[src/rtl/seven_segment_scan_ctrl_pkg.sv]
// ============================================================================
// Module : seven_segment_scan_ctrl_pkg
// Brief  : Shared types and helpers for the seven-segment scan controller.
// Rev    : 1.0
// ============================================================================
`default_nettype none

package seven_segment_scan_ctrl_pkg;

    typedef enum logic [0:0] {
        ST_BLANK = 1'b0,
        ST_DRIVE = 1'b1
    } scan_state_e;

    // Bits needed to hold 0..value-1, never less than one.
    function automatic int clog2_min1(input int value);
        int w;
        w = 1;
        while ((1 << w) < value) begin
            w = w + 1;
        end
        return w;
    endfunction

endpackage

`default_nettype wire

[src/rtl/seven_segment_scan_ctrl_seg_slot_timer.sv]
// ============================================================================
// Module : seg_slot_timer
// Brief  : Free-running digit-slot counter with blank-end / slot-end strobes.
// Rev    : 1.0
// ============================================================================
`default_nettype none

module seg_slot_timer
    import seven_segment_scan_ctrl_pkg::*;
#(
    parameter int REFRESH_DIV  = 50000,
    parameter int BLANK_CYCLES = 16
) (
    input  logic clk,
    input  logic rst,
    output logic blank_end,
    output logic slot_pre_end,
    output logic slot_end
);

    localparam int            CW           = clog2_min1(REFRESH_DIV);
    localparam logic [CW-1:0] c_blank_last = CW'(BLANK_CYCLES - 1);
    localparam logic [CW-1:0] c_pre_last   = CW'(REFRESH_DIV - 2);
    localparam logic [CW-1:0] c_slot_last  = CW'(REFRESH_DIV - 1);

    logic [CW-1:0] cnt_q;
    logic [CW-1:0] cnt_d;

    always_comb begin
        cnt_d = slot_end ? '0 : cnt_q + CW'(1);
    end

    always_ff @(posedge clk or posedge rst) begin
        if (rst) begin
            cnt_q <= '0;
        end else begin
            cnt_q <= cnt_d;
        end
    end

    // One cycle early so the parent can register its frame marker.
    assign blank_end    = (cnt_q == c_blank_last);
    assign slot_pre_end = (cnt_q == c_pre_last);
    assign slot_end     = (cnt_q == c_slot_last);

endmodule

`default_nettype wire

[src/rtl/seven_segment_scan_ctrl.sv]
// ============================================================================
// Module : seven_segment_scan_ctrl
// Brief  : Multiplexed seven-segment scanner with blanking, LZS and
//          frame-synchronous double-buffered display data.
// Rev    : 1.0
// ============================================================================
`default_nettype none

module seven_segment_scan_ctrl
    import seven_segment_scan_ctrl_pkg::*;
#(
    parameter int DIGITS       = 4,
    parameter int N            = 4,
    parameter int REFRESH_DIV  = 50000,
    parameter int BLANK_CYCLES = 16
) (
    input  logic                  clk,
    input  logic                  rst,
    input  logic [DIGITS*N-1:0]   din,
    input  logic                  load,
    input  logic                  lzs_en,
    output logic                  load_ack,
    output logic [N-1:0]          value,
    output logic [DIGITS-1:0]     an,
    output logic                  frame_tick
);

    localparam int            DW           = clog2_min1(DIGITS);
    localparam logic [N-1:0]  BLANK_CODE   = '1;
    localparam logic [DW-1:0] c_last_digit = DW'(DIGITS - 1);

    scan_state_e           state_q, state_d;
    logic [DW-1:0]         digit_q, digit_d;
    logic [DIGITS*N-1:0]   disp_q, disp_d;
    logic [DIGITS*N-1:0]   pend_q, pend_d;
    logic                  pend_v_q, pend_v_d;
    logic                  load_ack_q, load_ack_d;
    logic                  frame_tick_q, frame_tick_d;
    logic [N-1:0]          value_q, value_d;
    logic [DIGITS-1:0]     an_q, an_d;

    logic                  w_blank_end;
    logic                  w_slot_pre_end;
    logic                  w_slot_end;
    logic [N-1:0]          w_code;
    logic [DIGITS-1:0]     w_an_sel;
    logic                  w_upper_zero;

    seg_slot_timer #(
        .REFRESH_DIV  (REFRESH_DIV),
        .BLANK_CYCLES (BLANK_CYCLES)
    ) u_slot_timer (
        .clk          (clk),
        .rst          (rst),
        .blank_end    (w_blank_end),
        .slot_pre_end (w_slot_pre_end),
        .slot_end     (w_slot_end)
    );

    // Digit code for the current index; blanked if it and everything above is zero.
    always_comb begin
        w_code       = '0;
        w_upper_zero = 1'b1;
        w_an_sel     = '1;
        for (int i = 0; i < DIGITS; i++) begin
            if (DW'(i) == digit_q) begin
                w_code      = disp_q[i*N +: N];
                w_an_sel[i] = 1'b0;
            end
            if ((DW'(i) >= digit_q) && (disp_q[i*N +: N] != '0)) begin
                w_upper_zero = 1'b0;
            end
        end
        if (lzs_en && (digit_q != '0) && w_upper_zero) begin
            w_code = BLANK_CODE;
        end
    end

    always_comb begin
        state_d      = state_q;
        digit_d      = digit_q;
        an_d         = an_q;
        value_d      = value_q;
        frame_tick_d = w_slot_pre_end && (digit_q == c_last_digit);
        case (state_q)
            ST_BLANK: begin
                if (w_blank_end) begin
                    state_d = ST_DRIVE;
                    an_d    = w_an_sel;
                    value_d = w_code;
                end
            end
            ST_DRIVE: begin
                if (w_slot_end) begin
                    state_d = ST_BLANK;
                    digit_d = (digit_q == c_last_digit) ? '0 : digit_q + DW'(1);
                    an_d    = '1;
                    value_d = BLANK_CODE;
                end
            end
            default: begin
                state_d = ST_BLANK;
                an_d    = '1;
                value_d = BLANK_CODE;
            end
        endcase
    end

    // A load on the commit cycle goes straight to the display buffer.
    always_comb begin
        pend_d     = pend_q;
        pend_v_d   = pend_v_q;
        disp_d     = disp_q;
        load_ack_d = 1'b0;
        if (load) begin
            pend_d   = din;
            pend_v_d = 1'b1;
        end
        if (frame_tick_q && (pend_v_q || load)) begin
            disp_d     = load ? din : pend_q;
            pend_v_d   = 1'b0;
            load_ack_d = 1'b1;
        end
    end

    always_ff @(posedge clk or posedge rst) begin
        if (rst) begin
            state_q      <= ST_BLANK;
            digit_q      <= '0;
            disp_q       <= '0;
            pend_q       <= '0;
            pend_v_q     <= 1'b0;
            load_ack_q   <= 1'b0;
            frame_tick_q <= 1'b0;
            value_q      <= BLANK_CODE;
            an_q         <= '1;
        end else begin
            state_q      <= state_d;
            digit_q      <= digit_d;
            disp_q       <= disp_d;
            pend_q       <= pend_d;
            pend_v_q     <= pend_v_d;
            load_ack_q   <= load_ack_d;
            frame_tick_q <= frame_tick_d;
            value_q      <= value_d;
            an_q         <= an_d;
        end
    end

    assign load_ack   = load_ack_q;
    assign value      = value_q;
    assign an         = an_q;
    assign frame_tick = frame_tick_q;

endmodule

`default_nettype wire

[config.mk]
export PLATFORM = asap7
export DESIGN_NAME = seven_segment_scan_ctrl
export DESIGN_NICKNAME = d
export VERILOG_FILES = /design/src/rtl/seven_segment_scan_ctrl_pkg.sv /design/src/rtl/seven_segment_scan_ctrl_seg_slot_timer.sv /design/src/rtl/seven_segment_scan_ctrl.sv
export SDC_FILE = /design/constraint.sdc
export NUM_CORES = 1
export LEC_CHECK = 0
export BUFFER_PORTS_ARGS = -buffer_cell BUFx2_ASAP7_75t_R
export CAP_MARGIN = 15
export CORE_MARGIN = 1.2
export CORE_UTILIZATION = 45
export CORNER = BC
export CTS_CLUSTER_DIAMETER = 50
export CTS_CLUSTER_SIZE = 12
export DETAILED_ROUTE_END_ITERATION = 12
export GPL_TIMING_DRIVEN = 0
export PLACE_DENSITY = 0.76
export SYNTH_ARGS = -nofsm -noshare
export SYNTH_HDL_FRONTEND = slang
export SYNTH_SLANG_ARGS = --single-unit
[constraint.sdc]
# times in ps, capacitances in fF
create_clock -name clk -period 280 [get_ports clk]
set_input_delay 56 -clock clk [delete_from_list [all_inputs] [get_ports clk]]
set_output_delay 56 -clock clk [all_outputs]
set_load 2 [all_outputs]
# Word level (Yosys, flattened, before mapping)
# Cells that the tools add are included.
# W data, S select, Z words.
# classes
addsub	2
n_lt_le_gt_ge	3
eq_ne	9
n_mux	27
n_bitwise	1
reduce_logical	17
# op_table
operator	n
$eq A16 B16 Y1 const B	2
$mux W16	2
$mux W4	8
$add A16 B1 Y16 const B	1
$eq A16 B4 Y1 const B	1
$pmux W4 S2	2
$reduce_bool A4 Y1	4
$mux W1	13
$logic_and A1 B1 Y1	7
$eq A2 B2 Y1 const A	2
$ge A1 B2 Y1 const A	2
$ne A2 B1 Y1 const B	2
$reduce_and A2 Y1	2
$reduce_bool A2 Y1	2
$add A2 B1 Y2 const B	1
$eq A1 B2 Y1 const A	1
$eq A2 B2 Y1 const B	1
$ge A2 B2 Y1 const A	1
$logic_not A2 Y1	1
$mux W2	1
$pmux W1 S2	1
$logic_or A1 B1 Y1	1
$not A1 Y1	1
# totals
reg_bits	62
inputBits	20
output_inout_bits	10
elab_cells	69

# Longest topological paths before layout
# Gate-level depths: netlist (run 1).
# depth
word_depth	10
ltp_mapped	7
depth_no_buf	4

# Cells and area by module
# Synthesis (run 1) repeated with hierarchy kept, for this count alone.
# unflattened
cells_unflattened	264
area_unflattened_um2	42.092
# modules_own_cells
mod	instances	cells_each	area_each_um2	seq_area_each_um2
seven_segment_scan_ctrl	1	197	30.735	17.438
seg_slot_timer	1	67	11.358	6.065

# Worst setup path before layout (run 1)
# Ideal clock, no wire load.
# synth_timing
path_type	register to register
from	reg u_slot_timer.cnt_q[0]
to	reg u_slot_timer.cnt_q[12]
arrival_time_ps	195.6
required_time_ps	265.3
slack_ps	69.7
path_stages_with_launch	6
path_buffers	1
cell_sequence	DFFASRHQNx1 > OR5x1 > BUFx3 > OR4x2 > OR4x1 > XOR2x2
# synth_via
elab_chain_len	2
word_cells_on_any_way	3
cone_classes	add/sub: 1; eq/ne: 1; mux: 1
# synth_rtl
item	line	rtl
start: declaration	seven_segment_scan_ctrl_seg_slot_timer.sv:26	logic [CW-1:0] cnt_q;
start signal: assignment	seven_segment_scan_ctrl_seg_slot_timer.sv:37	cnt_q <= cnt_d;
$add A16 B1 Y16 or $eq A16 B16 Y1 (tied branches)	seven_segment_scan_ctrl_seg_slot_timer.sv:30, seven_segment_scan_ctrl_seg_slot_timer.sv:44	
$mux W16 *	seven_segment_scan_ctrl_seg_slot_timer.sv:30	cnt_d = slot_end ? '0 : cnt_q + CW'(1);
via u_slot_timer.cnt_d[12]	seven_segment_scan_ctrl_seg_slot_timer.sv:27	logic [CW-1:0] cnt_d;
# Mark *: on every way through the listed nets, which the timed path passes. The rest lies on a longest branch.
# A chain may end at the register's enable or synchronous reset.

# Worst setup path in the final report (run 1)
# Ends and elaborated chain as after synthesis.

==> flow_metrics.env, run 1 <==
export IMPL_globalRouteOverflowTotal=0
export IMPL_ant_nets=0
export IMPL_pwr_share_clk=0.443
export IMPL_critPathMaxFanout=7
export IMPL_cts_htree_levels=3
export IMPL_required_time_at_the_worst_slack_endpoint_ps=313
export IMPL_timing_hold_ws_ps=19.68
export IMPL_rsz0062_at_grt="no"
export IMPL_routed_wl_um=710
export IMPL_clock_fmax_ghz=4.503
export IMPL_tightestPinTransition_ps=79.15
export IMPL_cell_area_power_density_mw_per_mm2=11550
export IMPL_overall_die_area_um2=148.5
export IMPL_arrival_ps=256
export IMPL_wl_per_cell_um=1.628
export IMPL_cts_inserted_buffers=9
export IMPL_synthesis_area_per_instance_um2=0.1658
export IMPL_slew_viol_final=0
export IMPL_finalWorstPathRequiredPeriod_ps=222.1
export IMPL_grt_pass1_wl_mm=1.228
export IMPL_grt_pass1_vias=2708
export IMPL_hpwl_um=533.4
export IMPL_skew_ps=3.567
export IMPL_clkLatencyLatePin_ps=46
export IMPL_synth_seq_cells=62
export IMPL_tritoncts_clock_tree="done"
export IMPL_synthDominantAreaCellType="DFFASRHQNx1_ASAP7_75t_R"
export IMPL_final_core_density=0.5659
export IMPL_type_of_the_tightest_min_delay_check="in2async"
export IMPL_ctsRootBufferMaster="BUFx2_ASAP7_75t_R"
export IMPL_grt_usage=0.06237
export IMPL_ys_warn_count=1
export IMPL_number_of_distinct_library_cells_after_synthesis=25
export IMPL_postCtsHoldBufs=0
export IMPL_floorplan_initialDensity=0.4692
export IMPL_yosys_top_cells_count="62 x DFFASRHQNx1_ASAP7_75t_R, 22 x NOR2x1_ASAP7_75t_R, 21 x INVx1_ASAP7_75t_R"
export IMPL_worstSetupEndpointType="flip-flop"
export IMPL_cts_repair_resize_count=0
export IMPL_run_status="finished, final reports clean"
export IMPL_setup_viol=0
export IMPL_grt_start_max_net_pins=45
export IMPL_n_fill_cell=493
export IMPL_drt_vias_per_instance=6.177
export IMPL_synthFlopType="DFFASRHQNx1_ASAP7_75t_R"
export IMPL_first_pass_iters=4
export IMPL_switchingPower_w=0.0001728
export IMPL_placeableCoreArea_um2=91.85
export IMPL_maxCapViolCount=0
export IMPL_synthTopCellsByArea="DFFASRHQNx1_ASAP7_75t_R 55%, OA21x2_ASAP7_75t_R 4.5%, NOR2x1_ASAP7_75t_R 4.5%"
export IMPL_area_delta_synth_final_pct=20.60
export IMPL_critical_path_startpoint_type="flip-flop"
export IMPL_dr_first_iter_drc_count=47
export IMPL_finalWeightedCongestion=0.5693
export IMPL_worstSetupPathType="reg2reg"
export IMPL_fin_tns_setup_ps=0
export IMPL_post_cts_setup_buffers=0
export IMPL_post_route_cells_drive_above_1_share=0.3060
export IMPL_netlist_area_um2=43.10
export IMPL_chipWidth_um=12.19
export IMPL_via_count=2693
export IMPL_clkTransAtPathRegs_ps=25
export IMPL_route_layer_m2_wl_um=285
export IMPL_count_of_inserted_antenna_diode_cells=0
export IMPL_remaining_drcs=0
export IMPL_p_comb_frac=0.104
export IMPL_power_static_leakage_nw=23.83
export IMPL_die_height_um=12.19
export IMPL_clk_path_buf_depth=2
export IMPL_yosysSeqAreaShare=0.5453
export IMPL_post_layout_total_power_w=0.0006001
export IMPL_m3RoutedLength_um=339
export IMPL_timing_final_hold_violations=0
export IMPL_port_buffer_count=28
export IMPL_m4_length_um=61
export IMPL_top_layer="M5"
export IMPL_ratio_of_final_minimum_period_to_clock_period=0.7931
export IMPL_power_sequential_fraction=0.453
export IMPL_io_pins=30
export IMPL_switching_share=0.2879
export IMPL_syn_inst=260
export IMPL_vdd_ir_drop_worst_mv=2.796
export IMPL_internal_power_w=0.0004273
export IMPL_netlist_area_leader_share=0.5453
export IMPL_finish_net_count=381
export IMPL_placement_rows=35
export IMPL_synth_async_reset_ratio=1.000
export IMPL_worst_relative_slew_slack=0.7526
export IMPL_yosysMostFrequentCell="DFFASRHQNx1_ASAP7_75t_R"
export IMPL_numClockSinks=62
==> kinds of logic (layout without fill, tap and decap cells) <==
kind of cell | count (synthesis) | after routing | synth area share
AOI/OAI and AO/OA | 62 | 62 | 0.1756
xor gates and xnor gates | 9 | 9 | 0.03349
buffers and inverters | 36 | 81 | 0.04736
DFF | 62 | 62 | 0.5453
other | 1 | 62 | 0.001015
and+or+nand+nor | 90 | 90 | 0.1972
==> flip-flops by register name (all words and copies together), names as in the netlist <==
name	flops
disp_q	16
pend_q	16
u_slot_timer.cnt_q	16
an	4
value	4
digit_q	2
frame_tick	1
load_ack	1
pend_v_q	1
state_q	1
==> metrics by stage <==
| step | cell area [um^2] | cells | setup slack [ps] |
|---|---|---|---|
| global route | 51.98 | 436 | 51.41 |
| floorplan | 45.77 | 321 | 52.00 |
| global placement | 49.85 | 419 | 3.783 |
| detailed placement | 50.18 | 420 | 61.68 |
| CTS | 51.98 | 436 | 57.16 |
| finish | 51.98 | 436 | 57.94 |
==> critical path: stages, from the launching register on <==
cell,delay (ps)
DFFASRHQNx1_ASAP7_75t_R,60
OR5x1_ASAP7_75t_R,33
BUFx3_ASAP7_75t_R,19
OR4x2_ASAP7_75t_R,41
OR4x1_ASAP7_75t_R,31
XOR2x2_ASAP7_75t_R,25
==> cell type report <==
cell class	instances	area [um^2]	share of cell area
Buffer	15	1.123	0.02160
Clock buffer	13	1.531	0.02945
Clock inverter	3	0.2624	0.005049
Inverter	21	0.9331	0.01795
Multi-Input combinational cell	161	17.51	0.3369
Sequential cell	62	23.50	0.4522
Tap cell	70	2.041	0.03927
Tie cell	62	2.712	0.05217
Timing Repair Buffer	29	2.362	0.04544
==> power groups by stage <==
| stage | clock network (W) | logic [W] | registers, W |
|---|---|---|---|
| 6_report | 0.000266 | 0.0000621 | 0.000272 |
| 5_1_grt | 0.000278 | 0.0000660 | 0.000273 |
| 4_1_cts | 0.000267 | 0.0000618 | 0.000272 |
| 3_5_place_dp | 0 | 0.0000617 | 0.000280 |
| 3_3_place_gp | 0 | 0.0000589 | 0.000281 |
| 2_1_floorplan | 0 | 0.0000482 | 0.000279 |
==> final timing paths <==
| kind | to | start | slack (ps) | depth (start not counted) |
|---|---|---|---|---|
| setup reg to reg | u_slot_timer.cnt_q[12]$_DFF_PP0_ | u_slot_timer.cnt_q[0]$_DFF_PP0_ | 58 | 5 |
| hold reg to reg | value[1]$_DFFE_PP1P_ | value[1]$_DFFE_PP1P_ | 38 | 1 |
| setup / recovery | u_slot_timer.cnt_q[12]$_DFF_PP0_ | u_slot_timer.cnt_q[0]$_DFF_PP0_ | 58 | 5 |
| max in group asynchronous | pend_q[10]$_DFF_PP0_ | rst | 200 | 3 |
| hold / removal | u_slot_timer.cnt_q[5]$_DFF_PP0_ | rst | 20 | 2 |
| min in group clk | pend_q[7]$_DFF_PP0_ | din[7] | 21 | 2 |
==> layout by cell type, fill, tap and decap left out, types with 7 or more instances in the layout <==
cell type,count
BUFx2_ASAP7_75t_R,50
DFFASRHQNx1_ASAP7_75t_R,62
NOR2x1_ASAP7_75t_R,22
OA21x2_ASAP7_75t_R,19
AO21x1_ASAP7_75t_R,20
NAND2x1_ASAP7_75t_R,18
AND2x2_ASAP7_75t_R,12
TIEHIx1_ASAP7_75t_R,62
AND3x1_ASAP7_75t_R,9
INVx1_ASAP7_75t_R,20
AO211x2_ASAP7_75t_R,8
AOI22x1_ASAP7_75t_R,9
AND5x1_ASAP7_75t_R,7
==> layer usage <==
layer,GRT usage,vias up
M6,0,0
M2,0.1423,1505
M4,0.02288,21
M3,0.1184,139
M5,0.02386,0
M7,0,-
M1,-,1028
(Power assumes the default switching activity.)
==> run 2, diff against run 1 <==
--- a/config.mk
+++ b/config.mk
@@ -14,7 +14,7 @@
 export CTS_CLUSTER_SIZE = 12
 export DETAILED_ROUTE_END_ITERATION = 12
 export GPL_TIMING_DRIVEN = 0
-export PLACE_DENSITY = 0.76
+export PLACE_DENSITY = 0.78
 export SYNTH_ARGS = -nofsm -noshare
 export SYNTH_HDL_FRONTEND = slang
 export SYNTH_SLANG_ARGS = --single-unit
==> constraint.sdc (replaced) <==
# times in ps, capacitances in fF
create_clock -name clk -period 180 [get_ports clk]
set_input_delay 36 -clock clk [delete_from_list [all_inputs] [get_ports clk]]
set_output_delay 36 -clock clk [all_outputs]
set_load 2 [all_outputs]
==> flow_metrics.env, run 2 (synthesis gave the netlist of run 1 again) <==
export IMPL_ant_nets=0
export IMPL_remaining_drcs=0
export IMPL_maxCapViolCount=0
export IMPL_slew_viol_final=0
export IMPL_dp_cells=419
export IMPL_setup_viol=7
export IMPL_ratio_of_final_minimum_period_to_clock_period=1.056
export IMPL_timing_final_hold_violations=0
export IMPL_worst_relative_slew_slack=0.3439
export IMPL_grt_usage=0.06471
export IMPL_wl_per_cell_um=1.581
export IMPL_vdd_ir_drop_worst_mv=4.354
export IMPL_worstSetupPathType="reg2reg"
export IMPL_critPathMaxFanout=5
export IMPL_numClockSinks=62
export IMPL_count_of_inserted_antenna_diode_cells=0
export IMPL_via_count=2858
export IMPL_tritoncts_clock_tree="done"
export IMPL_drt_vias_per_instance=6.017
export IMPL_clkTransAtPathRegs_ps=25
export IMPL_largestRegisters="disp_q (16), pend_q (16), u_slot_timer.cnt_q (16)"
export IMPL_failed_checks="negative setup slack"
export IMPL_cp_cell_sequence="OR5x1, OR4x2, OR4x1, XOR2x2"
export IMPL_placeableCoreArea_um2=91.85
export IMPL_skew_ps=4.509
export IMPL_grt_pass1_vias=2757
export IMPL_globalRouteOverflowTotal=0
export IMPL_port_buffer_count=28
export IMPL_leading_cell_types_in_the_layout_fill_and_taps_excluded="62 x DFFASRHQNx1_ASAP7_75t_R, 62 x TIEHIx1_ASAP7_75t_R, 61 x BUFx2_ASAP7_75t_R"
export IMPL_post_route_worst_setup_slack_ps=-10.17
export IMPL_finish_net_count=420
export IMPL_post_route_cells_drive_above_1_share=0.3802
export IMPL_io_pins=30
export IMPL_cts_htree_levels=3
export IMPL_clock_fmax_ghz=5.259
export IMPL_dr_first_iter_drc_count=81
export IMPL_pre_cts_ws_ps=-37.56
export IMPL_clkLatencyLatePin_ps=47
export IMPL_tightestPinTransition_ps=210.0
export IMPL_required_time_at_the_worst_slack_endpoint_ps=215
export IMPL_worstSetupEndpointType="flip-flop"
export IMPL_rsz0062_at_grt="yes"
export IMPL_worst_path_max_delay_cell="DFFASRHQNx1_ASAP7_75t_R"
export IMPL_overall_die_area_um2=148.5
export IMPL_cpPeakStageDelay_ps=47
export IMPL_routed_wl_um=751
export IMPL_final_cells=475
export IMPL_hpwl_um=515.7
export IMPL_cts_inserted_buffers=9
export IMPL_power_static_leakage_nw=27.81
export IMPL_finalWeightedCongestion=0.5432
export IMPL_chipWidth_um=12.19
export IMPL_floorplan_initialDensity=0.4692
export IMPL_finalWorstPathRequiredPeriod_ps=190.2
export IMPL_grt_start_max_net_pins=63
export IMPL_placement_rows=35
export IMPL_type_of_the_tightest_min_delay_check="in2reg"
export IMPL_arrival_ps=225
export IMPL_die_height_um=12.19
export IMPL_ctsRootBufferMaster="BUFx2_ASAP7_75t_R"
export IMPL_area_delta_synth_final_pct=27.57
export IMPL_cell_area_power_density_mw_per_mm2=15670
export IMPL_first_pass_iters=4
export IMPL_clk_path_buf_depth=2
export IMPL_fin_tns_setup_ps=-34.66
export IMPL_critical_path_startpoint_type="flip-flop"
export IMPL_run_status="finished, violations left"
export IMPL_grt_pass1_wl_mm=1.276
run 2: cell count changes in the layout (fill, tap and decap cells not counted), sizes merged:
cell	previous run	this run
BUF	57	93
INV	24	27
run 2: critical path, delay by kind of cell (launching register included):
| family | cells | cell delay (ps) |
|---|---|---|
| AND/OR/NAND/NOR | 3 | 106 |
| XOR/XNOR | 1 | 24 |
| flip-flops | 1 | 47 |
run 2: stage by stage:
step           hold WS, ps   power, W  area (um^2)  utilization
2_1_floorplan        37.22  0.0005083        45.85            -
5_1_grt             0.1141  0.0008883        54.98       0.5986
3_3_place_gp         38.59  0.0005274        49.94       0.5437
3_5_place_dp         38.67  0.0005286        49.94       0.5437
4_1_cts            0.01010  0.0008636        54.12       0.5892
6_report             1.845  0.0008615        54.98       0.5986
run 2: routing by layer:
layer	global-route usage	up-vias	wire length, um
M4	0.01916	20	67
M1	-	1105	-
M2	0.1465	1598	294
M3	0.1251	135	364
M7	0	-	0
M5	0.02797	0	25
M6	0	0	0
run 2: report_power, final:
group | internal (W) | total (W) | leakage (nW) | switching (W)
Clock | 0.000126 | 0.000338 | 0.995 | 0.000212
Sequential | 0.000407 | 0.000424 | 7.16 | 0.0000169
Combinational | 0.0000470 | 0.0000998 | 19.7 | 0.0000528
run 2: area by class of cell:
| type | count | area (um^2) |
|---|---|---|
| clock inverter | 6 | 0.5103 |
| inverter | 21 | 0.9331 |
| sequential | 62 | 23.50 |
| tie | 62 | 2.712 |
| clock buffer | 10 | 0.8894 |
| timing repair buffer | 69 | 5.540 |
| multi-input combinational | 161 | 17.71 |
| fill | 458 | 36.87 |
| buffer | 14 | 1.137 |
| tap | 70 | 2.041 |
run 2: worst paths after layout:
kind / slack, ps / startpoint / depth (start not counted) / endpoint
setup / recovery: -10 / u_slot_timer.cnt_q[4]$_DFF_PP0_ / 4 / u_slot_timer.cnt_q[12]$_DFF_PP0_
setup reg to reg: -10 / u_slot_timer.cnt_q[4]$_DFF_PP0_ / 4 / u_slot_timer.cnt_q[12]$_DFF_PP0_
min in group asynchronous: 33 / rst / 2 / pend_v_q$_DFFE_PP0P_
hold / removal: 2 / din[4] / 2 / pend_q[4]$_DFF_PP0_
hold reg to reg: 38 / value[0]$_DFFE_PP1P_ / 1 / value[0]$_DFFE_PP1P_
max in group asynchronous: 66 / rst / 2 / an[0]$_DFFE_PP1P_
run 2: repair_timing:
item | CTS | global route
hold buffers | 13 | 1
resized for setup | 2 | 4
setup buffers | 18 | 8
gates cloned | 0 | 1
pin swaps | 9 | 8
hold endpoints to repair | 13 | 1
setup endpoints to repair | 20 | 19
==> run 3, diff against run 2 <==
--- a/config.mk
+++ b/config.mk
@@ -7,14 +7,14 @@
 export LEC_CHECK = 0
 export BUFFER_PORTS_ARGS = -buffer_cell BUFx2_ASAP7_75t_R
 export CAP_MARGIN = 15
+export CORE_ASPECT_RATIO = 0.8
 export CORE_MARGIN = 1.2
-export CORE_UTILIZATION = 45
+export CORE_UTILIZATION = 52
 export CORNER = BC
 export CTS_CLUSTER_DIAMETER = 50
 export CTS_CLUSTER_SIZE = 12
 export DETAILED_ROUTE_END_ITERATION = 12
-export GPL_TIMING_DRIVEN = 0
-export PLACE_DENSITY = 0.78
+export PLACE_DENSITY = 0.87
 export SYNTH_ARGS = -nofsm -noshare
 export SYNTH_HDL_FRONTEND = slang
 export SYNTH_SLANG_ARGS = --single-unit
==> flow_metrics.env, run 3 (synthesis gave the netlist of run 1 again) <==
export IMPL_grt_pass1_wl_mm=1.214
export IMPL_clk_path_buf_depth=2
export IMPL_grt_use_m4=0.02815
export IMPL_maxCapViolCount=0
export IMPL_failed_checks="negative setup slack"
export IMPL_grt_util_m3=0.1305
export IMPL_cell_area_power_density_mw_per_mm2=17220
export IMPL_first_pass_iters=4
export IMPL_vdd_ir_drop_worst_mv=6.185
export IMPL_tightestPinTransition_ps=74.28
export IMPL_clkLatencyLatePin_ps=45
export IMPL_leading_cell_types_in_the_layout_fill_and_taps_excluded="62 x DFFASRHQNx1_ASAP7_75t_R, 62 x TIEHIx1_ASAP7_75t_R, 51 x BUFx2_ASAP7_75t_R"
export IMPL_route_layer_m2_wl_um=278
export IMPL_ratio_of_final_minimum_period_to_clock_period=1.021
export IMPL_ant_nets=0
export IMPL_remaining_drcs=0
export IMPL_cts_inserted_buffers=9
export IMPL_placeableCoreArea_um2=79.07
export IMPL_port_buffer_count=29
export IMPL_post_route_cells_drive_above_1_share=0.3588
export IMPL_numClockSinks=62
export IMPL_dr_first_iter_drc_count=110
export IMPL_cts_htree_levels=3
export IMPL_worst_relative_slew_slack=0.7679
export IMPL_type_of_the_tightest_min_delay_check="in2reg"
export IMPL_placement_cell_area_um2=51.06
export IMPL_m3RoutedLength_um=350
export IMPL_worstSetupEndpointType="flip-flop"
export IMPL_power_static_leakage_nw=27.29
export IMPL_routed_wl_um=743
export IMPL_whs_path_depth=2
export IMPL_grt_start_max_net_pins=37
export IMPL_critPathMaxFanout=5
export IMPL_skew_ps=3.721
export IMPL_critical_path_reg2reg_endpoint="u_slot_timer.cnt_q[9]$_DFF_PP0_"
export IMPL_drt_vias_per_instance=6.248
export IMPL_chipWidth_um=12.58
export IMPL_min_delay_start="din[1]"
export IMPL_globalRouteOverflowTotal=0
export IMPL_tritoncts_clock_tree="done"
export IMPL_clock_fmax_ghz=5.444
export IMPL_finalWeightedCongestion=0.5838
export IMPL_ctsRootBufferMaster="BUFx2_ASAP7_75t_R"
export IMPL_grt_pass1_vias=2626
export IMPL_critical_path_startpoint_type="flip-flop"
export IMPL_arrival_ps=215
export IMPL_placement_rows=29
export IMPL_rsz0062_at_grt="yes"
export IMPL_floorplan_initialDensity=0.5451
export IMPL_slew_viol_final=0
export IMPL_io_pins=30
export IMPL_via_count=2818
export IMPL_post_route_cell_area_um2=54.09
export IMPL_grt_busiest_layer="M2"
export IMPL_wl_per_cell_um=1.647
export IMPL_timing_final_hold_violations=0
export IMPL_finalWorstPathRequiredPeriod_ps=183.7
export IMPL_hold_end="pend_q[1]$_DFF_PP0_"
export IMPL_m4_length_um=76
export IMPL_hpwl_um=543.3
export IMPL_overall_die_area_um2=132.6
export IMPL_rr_worst_depth=5
export IMPL_reg2reg_slack_ps=-4
export IMPL_largestRegisters="disp_q (16), pend_q (16), u_slot_timer.cnt_q (16)"
export IMPL_globalRoutem2Util=0.1585
export IMPL_required_time_at_the_worst_slack_endpoint_ps=212
export IMPL_setup_viol=2
export IMPL_area_delta_synth_final_pct=25.51
export IMPL_grt_usage=0.07054
export IMPL_final_core_density=0.6841
export IMPL_clkTransAtPathRegs_ps=22
export IMPL_worstSetupPathType="reg2reg"
export IMPL_post_route_worst_setup_slack_ps=-3.690
export IMPL_finish_net_count=408
export IMPL_run_status="finished, violations left"
export IMPL_reg2reg_from="u_slot_timer.cnt_q[4]$_DFF_PP0_"
export IMPL_count_of_inserted_antenna_diode_cells=0
export IMPL_die_height_um=10.54
## run 3: stage by stage
| step | setup TNS (ps) | hold WS (ps) | power (W) | setup slack (ps) | cells |
|---|---|---|---|---|---|
| CTS | -10.79 | 0.2892 | 0.0009294 | -4.839 | 441 |
| finish | -4.791 | 2.749 | 0.0009312 | -3.690 | 451 |
| floorplan | -105.1 | 37.22 | 0.0005083 | -30.06 | 321 |
| detailed placement | -16.36 | 38.85 | 0.0005296 | -10.30 | 420 |
| global placement | -12.87 | 38.61 | 0.0005279 | -7.968 | 420 |
| global route | -16.43 | 0.06502 | 0.0009588 | -7.380 | 451 |
## run 3: worst max path at each step
stage	startpoint	to	slack, ps
2_1_floorplan	u_slot_timer.cnt_q[0]$_DFF_PP0_	u_slot_timer.cnt_q[12]$_DFF_PP0_	-30
3_3_place_gp	u_slot_timer.cnt_q[4]$_DFF_PP0_	u_slot_timer.cnt_q[12]$_DFF_PP0_	-8
3_5_place_dp	u_slot_timer.cnt_q[4]$_DFF_PP0_	u_slot_timer.cnt_q[12]$_DFF_PP0_	-10
4_1_cts	u_slot_timer.cnt_q[4]$_DFF_PP0_	u_slot_timer.cnt_q[12]$_DFF_PP0_	-5
5_1_grt	u_slot_timer.cnt_q[4]$_DFF_PP0_	u_slot_timer.cnt_q[9]$_DFF_PP0_	-7
6_report	u_slot_timer.cnt_q[4]$_DFF_PP0_	u_slot_timer.cnt_q[9]$_DFF_PP0_	-4
## run 3: layout make-up
type	instances	area, um^2
Inverter	21	0.9477
Tap cell	58	1.691
Multi-Input combinational cell	161	17.53
Tie cell	62	2.712
Fill cell	366	24.98
Clock inverter	1	0.08748
Sequential cell	62	23.50
Timing Repair Buffer	71	5.905
Clock buffer	15	1.720
## run 3: timing repair
action                                 4_1_cts  5_1_grt
pin swaps                                    2        4
resized for setup                            1        2
setup buffers                                3        1
setup endpoints to repair                    6        7
hold buffers                                 2       10
endpoints found under the hold margin        3       10
## run 3: metal layers
layer | part of all wire | up-vias
M1 | - | 1082
M2 | 0.37 | 1539
M3 | 0.47 | 164
M4 | 0.10 | 33
M5 | 0.051 | 0
M6 | 0 | 0
M7 | 0 | -
## run 3: worst max-delay path: stages, from the launching register on
cell	delay, ps
DFFASRHQNx1_ASAP7_75t_R	44
OR5x1_ASAP7_75t_R	37
OR4x2_ASAP7_75t_R	35
BUFx3_ASAP7_75t_R	17
XOR2x2_ASAP7_75t_R	23
AND2x2_ASAP7_75t_R	14
## run 3: report_power, final
| part | total, W | leakage (nW) | internal (W) | switching [W] |
|---|---|---|---|---|
| logic | 0.000101 | 18.7 | 0.0000478 | 0.0000533 |
| registers | 0.000424 | 7.16 | 0.000407 | 0.0000171 |
| clock network | 0.000406 | 1.41 | 0.000225 | 0.000181 |
| total | 0.000931 | 27.3 | 0.000680 | 0.000251 |
